`src/rtl/id_operand_stage_if.sv`:
```
// id_operand_stage_if -- handshake and datapath bundle for the decode/operand stage.
//   Upstream side : in_valid/in_ready/instr and the register write-back port (wb_*).
//   Downstream side: out_valid/out_ready and the registered ALU operands/control
//                    (alu_operation, input_data1, input_data2, dest_reg, reg_write, illegal).
//   modport slave  : the stage itself.
//   modport master : whatever drives instructions/write-back and consumes the operands.
interface id_operand_stage_if #(
  parameter int DATA_W = 32,
  parameter int IDX_W  = 5
);
  logic              in_valid;
  logic              in_ready;
  logic [31:0]       instr;
  logic              wb_en;
  logic [IDX_W-1:0]  wb_addr;
  logic [DATA_W-1:0] wb_data;
  logic              out_valid;
  logic              out_ready;
  logic [2:0]        alu_operation;
  logic [DATA_W-1:0] input_data1;
  logic [DATA_W-1:0] input_data2;
  logic [IDX_W-1:0]  dest_reg;
  logic              reg_write;
  logic              illegal;

  modport slave (
    input  in_valid, instr, wb_en, wb_addr, wb_data, out_ready,
    output in_ready, out_valid, alu_operation, input_data1, input_data2,
           dest_reg, reg_write, illegal
  );

  modport master (
    output in_valid, instr, wb_en, wb_addr, wb_data, out_ready,
    input  in_ready, out_valid, alu_operation, input_data1, input_data2,
           dest_reg, reg_write, illegal
  );
endinterface

```
`src/rtl/id_operand_stage.sv`:
```
// id_operand_stage -- MIPS decode/operand stage feeding the ALU.
//   Decodes one instruction per in_valid/in_ready handshake, reads rs/rt from a
//   REG_CNT x DATA_W register file (one write-back port, same-cycle bypass, r0 = 0),
//   picks rt or the extended immediate for operand 2 and derives the 3-bit ALU op.
//   Results sit in a one-entry valid/ready output register.
// Ports:
//   clk   : rising-edge clock
//   rst_n : asynchronous active-low reset (clears register file and output register)
//   bus   : id_operand_stage_if.slave (instruction, write-back and operand signals)
// Build option:
//   ILLEGAL_TRAP_EN defined   -> illegal instructions are consumed but not forwarded,
//                                and a sticky illegal flag is raised.
//   ILLEGAL_TRAP_EN undefined -> illegal instructions are forwarded as op 3'b011
//                                with no register write; illegal stays 0.
module id_operand_stage #(
  parameter int DATA_W  = 32,
  parameter int REG_CNT = 32
) (
  input logic             clk,
  input logic             rst_n,
  id_operand_stage_if.slave bus
);
  logic [REG_CNT-1:0][DATA_W-1:0] r_rf;

  logic [5:0]        w_opc, w_fn;
  logic [4:0]        w_rs, w_rt, w_rd;
  logic [15:0]       w_imm;
  logic [DATA_W-1:0] w_rs_val, w_rt_val;
  logic [2:0]        w_op, w_op_out;
  logic [DATA_W-1:0] w_d2;
  logic [4:0]        w_dest;
  logic              w_wr, w_ill;
  logic              w_cap, w_fwd;

  logic              r_vld;
  logic [2:0]        r_op;
  logic [DATA_W-1:0] r_d1, r_d2;
  logic [4:0]        r_dest;
  logic              r_wr;

  assign w_opc = bus.instr[31:26];
  assign w_rs  = bus.instr[25:21];
  assign w_rt  = bus.instr[20:16];
  assign w_rd  = bus.instr[15:11];
  assign w_imm = bus.instr[15:0];
  assign w_fn  = bus.instr[5:0];

  // Register file; entry 0 is never written so it stays at its reset value.
  always_ff @(posedge clk or negedge rst_n) begin
    if (!rst_n)
      r_rf <= '0;
    else if (bus.wb_en && bus.wb_addr != '0)
      r_rf[bus.wb_addr] <= bus.wb_data;
  end

  // Write-through: a write landing this cycle is visible to the instruction captured now.
  assign w_rs_val = (w_rs == '0) ? '0 :
                    (bus.wb_en && bus.wb_addr == w_rs) ? bus.wb_data : r_rf[w_rs];
  assign w_rt_val = (w_rt == '0) ? '0 :
                    (bus.wb_en && bus.wb_addr == w_rt) ? bus.wb_data : r_rf[w_rt];

  always_comb begin
    w_op   = 3'b000;
    w_d2   = w_rt_val;
    w_dest = '0;
    w_wr   = 1'b0;
    w_ill  = 1'b0;
    case (w_opc)
      6'h00: begin
        w_dest = w_rd;
        w_wr   = 1'b1;
        case (w_fn)
          6'h20:   w_op = 3'b010;
          6'h22:   w_op = 3'b110;
          6'h24:   w_op = 3'b000;
          6'h25:   w_op = 3'b001;
          6'h2A:   w_op = 3'b111;
          default: begin
            w_ill  = 1'b1;
            w_dest = '0;
            w_wr   = 1'b0;
          end
        endcase
      end
      6'h08, 6'h23: begin
        w_op   = 3'b010;
        w_d2   = {{(DATA_W-16){w_imm[15]}}, w_imm};
        w_dest = w_rt;
        w_wr   = 1'b1;
      end
      6'h0D: begin
        w_op   = 3'b001;
        w_d2   = {{(DATA_W-16){1'b0}}, w_imm};
        w_dest = w_rt;
        w_wr   = 1'b1;
      end
      6'h2B: begin
        w_op = 3'b010;
        w_d2 = {{(DATA_W-16){w_imm[15]}}, w_imm};
      end
      6'h04:   w_op = 3'b110;
      default: w_ill = 1'b1;
    endcase
  end

  assign bus.in_ready = !r_vld || bus.out_ready;
  assign w_cap        = bus.in_valid && bus.in_ready;

`ifdef ILLEGAL_TRAP_EN
  logic r_illegal;

  // Illegal words complete the handshake but never reach the output register.
  assign w_fwd    = w_cap && !w_ill;
  assign w_op_out = w_op;

  always_ff @(posedge clk or negedge rst_n) begin
    if (!rst_n)
      r_illegal <= 1'b0;
    else if (w_cap && w_ill)
      r_illegal <= 1'b1;
  end

  assign bus.illegal = r_illegal;
`else
  // Illegal words pass through as a recognisable no-write op.
  assign w_fwd       = w_cap;
  assign w_op_out    = w_ill ? 3'b011 : w_op;
  assign bus.illegal = 1'b0;
`endif

  // One-entry output register: loads on forward, empties on drain without refill.
  always_ff @(posedge clk or negedge rst_n) begin
    if (!rst_n) begin
      r_vld  <= 1'b0;
      r_op   <= 3'b000;
      r_d1   <= '0;
      r_d2   <= '0;
      r_dest <= '0;
      r_wr   <= 1'b0;
    end else if (w_fwd) begin
      r_vld  <= 1'b1;
      r_op   <= w_op_out;
      r_d1   <= w_rs_val;
      r_d2   <= w_d2;
      r_dest <= w_dest;
      r_wr   <= w_wr;
    end else if (bus.out_ready) begin
      r_vld  <= 1'b0;
    end
  end

  assign bus.out_valid     = r_vld;
  assign bus.alu_operation = r_op;
  assign bus.input_data1   = r_d1;
  assign bus.input_data2   = r_d2;
  assign bus.dest_reg      = r_dest;
  assign bus.reg_write     = r_wr;
endmodule

```
`src/flat_wrapper.sv`:
```
// flat-port wrapper written by rule: the top's interface ports become plain ports
module id_operand_stage_flat 
#(
  parameter int DATA_W  = 32,
  parameter int REG_CNT = 32
)
  (clk, rst_n, bus_in_valid, bus_instr, bus_wb_en, bus_wb_addr, bus_wb_data, bus_out_ready, bus_in_ready, bus_out_valid, bus_alu_operation, bus_input_data1, bus_input_data2, bus_dest_reg, bus_reg_write, bus_illegal);
  id_operand_stage_if #(.DATA_W(DATA_W), .IDX_W(5)) bus_i ();
  input logic clk;
  input logic rst_n;
  input wire logic [$bits(bus_i.in_valid)-1:0] bus_in_valid;
  input wire logic [$bits(bus_i.instr)-1:0] bus_instr;
  input wire logic [$bits(bus_i.wb_en)-1:0] bus_wb_en;
  input wire logic [$bits(bus_i.wb_addr)-1:0] bus_wb_addr;
  input wire logic [$bits(bus_i.wb_data)-1:0] bus_wb_data;
  input wire logic [$bits(bus_i.out_ready)-1:0] bus_out_ready;
  output wire logic [$bits(bus_i.in_ready)-1:0] bus_in_ready;
  output wire logic [$bits(bus_i.out_valid)-1:0] bus_out_valid;
  output wire logic [$bits(bus_i.alu_operation)-1:0] bus_alu_operation;
  output wire logic [$bits(bus_i.input_data1)-1:0] bus_input_data1;
  output wire logic [$bits(bus_i.input_data2)-1:0] bus_input_data2;
  output wire logic [$bits(bus_i.dest_reg)-1:0] bus_dest_reg;
  output wire logic [$bits(bus_i.reg_write)-1:0] bus_reg_write;
  output wire logic [$bits(bus_i.illegal)-1:0] bus_illegal;
  assign bus_i.in_valid = bus_in_valid;
  assign bus_i.instr = bus_instr;
  assign bus_i.wb_en = bus_wb_en;
  assign bus_i.wb_addr = bus_wb_addr;
  assign bus_i.wb_data = bus_wb_data;
  assign bus_i.out_ready = bus_out_ready;
  assign bus_in_ready = bus_i.in_ready;
  assign bus_out_valid = bus_i.out_valid;
  assign bus_alu_operation = bus_i.alu_operation;
  assign bus_input_data1 = bus_i.input_data1;
  assign bus_input_data2 = bus_i.input_data2;
  assign bus_dest_reg = bus_i.dest_reg;
  assign bus_reg_write = bus_i.reg_write;
  assign bus_illegal = bus_i.illegal;
  id_operand_stage #(.DATA_W(DATA_W), .REG_CNT(REG_CNT)) u_core (.clk(clk), .rst_n(rst_n), .bus(bus_i));
endmodule
```
`config.mk`:
```
export PLATFORM = asap7
export DESIGN_NAME = id_operand_stage_flat
export DESIGN_NICKNAME = d
export VERILOG_FILES = /design/src/rtl/id_operand_stage_if.sv /design/src/rtl/id_operand_stage.sv /design/src/flat_wrapper.sv
export SDC_FILE = /design/constraint.sdc
export NUM_CORES = 2
export LEC_CHECK = 0
export BUFFER_PORTS_ARGS = -buffer_cell BUFx3_ASAP7_75t_R
export CAP_MARGIN = 20
export CORE_MARGIN = 2.5
export CORE_UTILIZATION = 65
export CORNER = TC
export CTS_BUF_LIST = BUFx2_ASAP7_75t_R
export CTS_CLUSTER_SIZE = 12
export DETAILED_ROUTE_END_ITERATION = 8
export PLACE_DENSITY = 0.84
export SETUP_SLACK_MARGIN = 10.0
export SLEW_MARGIN = 25
export SYNTH_ARGS = -nofsm -noshare
export SYNTH_HDL_FRONTEND = slang
export SYNTH_SLANG_ARGS = --single-unit
```
`constraint.sdc`:
```
# times in ps, capacitances in fF
create_clock -name clk -period 340 [get_ports clk]
set_input_delay 34 -clock clk [delete_from_list [all_inputs] [get_ports clk]]
set_output_delay 34 -clock clk [all_outputs]
set_load 10 [all_outputs]
```
==> impl_metrics.csv <==
group,metric,value,unit
setup_path,crit_buf_inv,2,
setup_path,critPathMaxStageDelay,79,ps
place,dp_hpwl,18450,um
logic_synthesis,avgSynthCellArea,0.1304,um2
clocking,clk_path_buf_depth,3,
logic_synthesis,ys_ff_latch,1066,
floorplan,rows,142,
outcome,status,"complete, but fails checks",
power,total_power,11.97,mW
global_routing,grt_pass1_vias,70610,
floorplan,initial_utilization,65.62,%
layout,seqCellArea,404.1,um2
logic_synthesis,syn_inst,7450,
floorplan,design.core.area,1480,um2
logic_synthesis,ys_seq_area_share,41.60,%
global_routing,grt_overflow,0,
detailed_routing,wl_per_cell,3.219,um
place,gp_congestion,0.6317,
timing,fin_skew,14.56,ps
setup_path,path_cells,"INVx1 -> BUFx6f",
logic_synthesis,synthFlopType,"DFFASRHQNx1",
place,portBuffers,148,
setup_path,required,306,ps
layout,regMostFlops,"u_core.r_rf",
clocking,cts-root-buf,"BUFx2",
clocking,cts.sinks,1066,
floorplan,design.die.area,1906,um2
power,ir_worst_vdd,5.289,mV
layout,fin_util,73.63,%
detailed_routing,wirelength,30190,um
layout,antenna-diode-count,0,
clocking,cts_tree,"built",
timing,worst-slew-pin-transition,392.2,ps
floorplan,io_pins,150,
detailed_routing,wl_m4,6998,um
timing,slew_violations,61,
timing,rsz0062_at_grt,"true",
logic_synthesis,ys_types,40,
logic_synthesis,yosysTopAreaCell,"DFFASRHQNx1",
setup_path,slowest_stage,"DFFASRHQNx1",
clocking,clock_latency,160,ps
global_routing,grt_max_degree,128,
timing,relSlewSlack,-22.56,%
logic_synthesis,yosysMostFrequentCell,"AO21x1",
detailed_routing,vias,81900,
power,power_density,10980,nW/um2
logic_synthesis,synth_area,971.4,um2
clocking,cts_made_buffers,186,
clocking,path_clk_slew,31,ps
timing,setup_violations,0,
setup_path,crit_type,"reg -> out",
logic_synthesis,netlist_top_cells_area,"DFFASRHQNx1 (42%), AO21x1 (11%), OA211x2 (10%), NOR2x1 (9.2%), NAND2x1 (7.3%)",
logic_synthesis,async_flop_share,100.0,%
layout,largest_register_ffs,992,
logic_synthesis,yosys_warnings,1,
global_routing,grt_pass1_wl,42980,um
timing,period_minus_slack,322.4,ps
timing,max_freq,3102,MHz
detailed_routing,viasPerCell,8.730,
layout,fillCellCount,7249,
detailed_routing,dr_wl_m3,14370,um
setup_path,setup.worst_path.end_class,"output pin",
detailed_routing,wl_m2,7144,um
flow_run,cap_violations,0,
detailed_routing,drtIter0Drc,3001,
outcome,violations,"slew limit",
setup_path,crit_path_start_kind,"flop",
floorplan,die_w,43.66,um
detailed_routing,firstDrtPassIters,6,
timing,post-route-period-util,94.82,%
global_routing,grt_usage,18.26,%
layout,syn2layout_area_growth,12.20,%
layout,drive_gt1_share,28.32,%
layout,multiInputGateArea,484.3,um2
logic_synthesis,yosysTopAreaCellShare,41.60,%
detailed_routing,drc_errors,0,
setup_path,crit_family,"flip-flops",
detailed_routing,postRouteAntennaNets,0,
setup_path,worstPathArrival,288,ps
floorplan,die_y,43.66,um
timing,hold_viol,0,
worst_hold_path,hp-class,"in -> reg",
clocking,htreeDepth,4,
setup_path,crit_fanout,2,
power,leakagePower,719.5,nW
layout,final_cells,9381,
logic_synthesis,ys_top_cells_by_count,"AO21x1 (1193), DFFASRHQNx1 (1066), NOR2x1 (1025), OA211x2 (847), NAND2x1 (807)",
place,placedCellCount,8663,
layout,final_net_count,8970,
[cells by family after synthesis]
kind of cell | Yosys count | share of synthesized area, %
other | 2 | 0.009005
AOI/OAI and AO/OA | 2477 | 26.52
buffers and inverters | 1335 | 8.540
and+or+nand+nor | 2563 | 23.21
DFF | 1066 | 41.60
xor gates and xnor gates | 7 | 0.1156
[per-stage QoR]
step                hold slack [ps]  TNS [ps]  area (um2)  setup WS, ps
CTS                          0.1518         0        1084         7.495
floorplan                     12.84         0        1018         33.12
finish                        15.52         0        1090         17.61
global route                0.04956    -13.38        1090        -6.218
detailed placement            44.17    -5.315        1034        -3.073
global placement              44.90    -4.529        1034        -2.897
[final timing paths]
kind	startpoint	end	slack (ps)	depth (start not counted)
worst max-delay path	u_core.bus.input_data1[29]	bus_input_data1[29]	18	2
worst min-delay path	bus_wb_data[16]	u_core.r_rf[144]	16	6
worst max register to register	u_core.bus.out_valid	u_core.bus.input_data2[3]	24	8
worst min register to register	u_core.r_rf[979]	u_core.r_rf[979]	76	2
max in group asynchronous	rst_n	u_core.r_rf[922]	110	8
min in group asynchronous	rst_n	u_core.r_rf[615]	52	7
[area by class of cell]
type                            instances  area share, %
Timing Repair Buffer                  946          8.785
Clock buffer                          271          1.813
Clock inverter                         46         0.2488
Tie cell                             1067          4.282
Sequential cell                      1066          37.08
Multi-Input combinational cell       5047          44.44
Tap cell                              356         0.9524
Inverter                              582          2.409
[worst register-to-register path, stage by stage (launching register included)]
cell and delay (ps):
DFFASRHQNx1 64, OR2x2 36, NAND2x2 27, BUFx6f 38
BUFx6f 34, AO21x1 28, OA22x2 24, OA31x2 27
BUFx2 17
[per-layer routing]
layer  track usage [%]  part of all wire (%)  vias up
M1                   -                     -    27220
M2               38.75                    24    42930
M3               36.66                    48    10220
M4               8.480                    23     1429
M5               5.738                   5.1       86
M6              0.1601                  0.34       16
M7              0.3420                  0.16        -
[power breakdown]
group,total (mW),switching (mW),internal [mW]
combinational,4.24,2.00,2.23
sequential,5.50,0.939,4.56
clock,2.23,1.42,0.815
total,12.0,4.36,7.61
[placed cells by master (no fill, tap or decap), types with 7 or more instances in the layout]
cell / synthesis / layout
AND2x2: 123 / 123
AND3x1: 165 / 165
AND4x1: 10 / 10
AO21x1: 1193 / 1193
AO221x1: 76 / 76
AO32x1: 20 / 20
AOI211x1: 15 / 15
AOI21x1: 17 / 17
AOI22x1: 21 / 21
BUFx10: 0 / 25
BUFx2: 660 / 662
BUFx24: 0 / 7
BUFx3: 79 / 292
BUFx4f: 4 / 14
BUFx6f: 6 / 212
DFFASRHQNx1: 1066 / 1066
INVx1: 578 / 536
INVx2: 2 / 85
NAND2x1: 807 / 806
NOR2x1: 1025 / 1025
OA211x2: 847 / 847
OA21x2: 159 / 159
OA222x2: 19 / 19
OA22x2: 13 / 13
OAI21x1: 88 / 88
OR2x2: 71 / 71
OR3x1: 294 / 294
OR4x1: 62 / 62
TIEHIx1: 1 / 1066
XOR2x2: 7 / 7
[timing repair]
action / in CTS / in global routing
setup buffers: 1 / 7
gates resized for setup: 12 / 123
endpoints found under the setup margin: 7 / 65
pin swaps: 0 / 0
hold buffers: 370 / 21
hold endpoints to repair: 2132 / 151
Note: power is estimated with default switching activity, not from simulation.
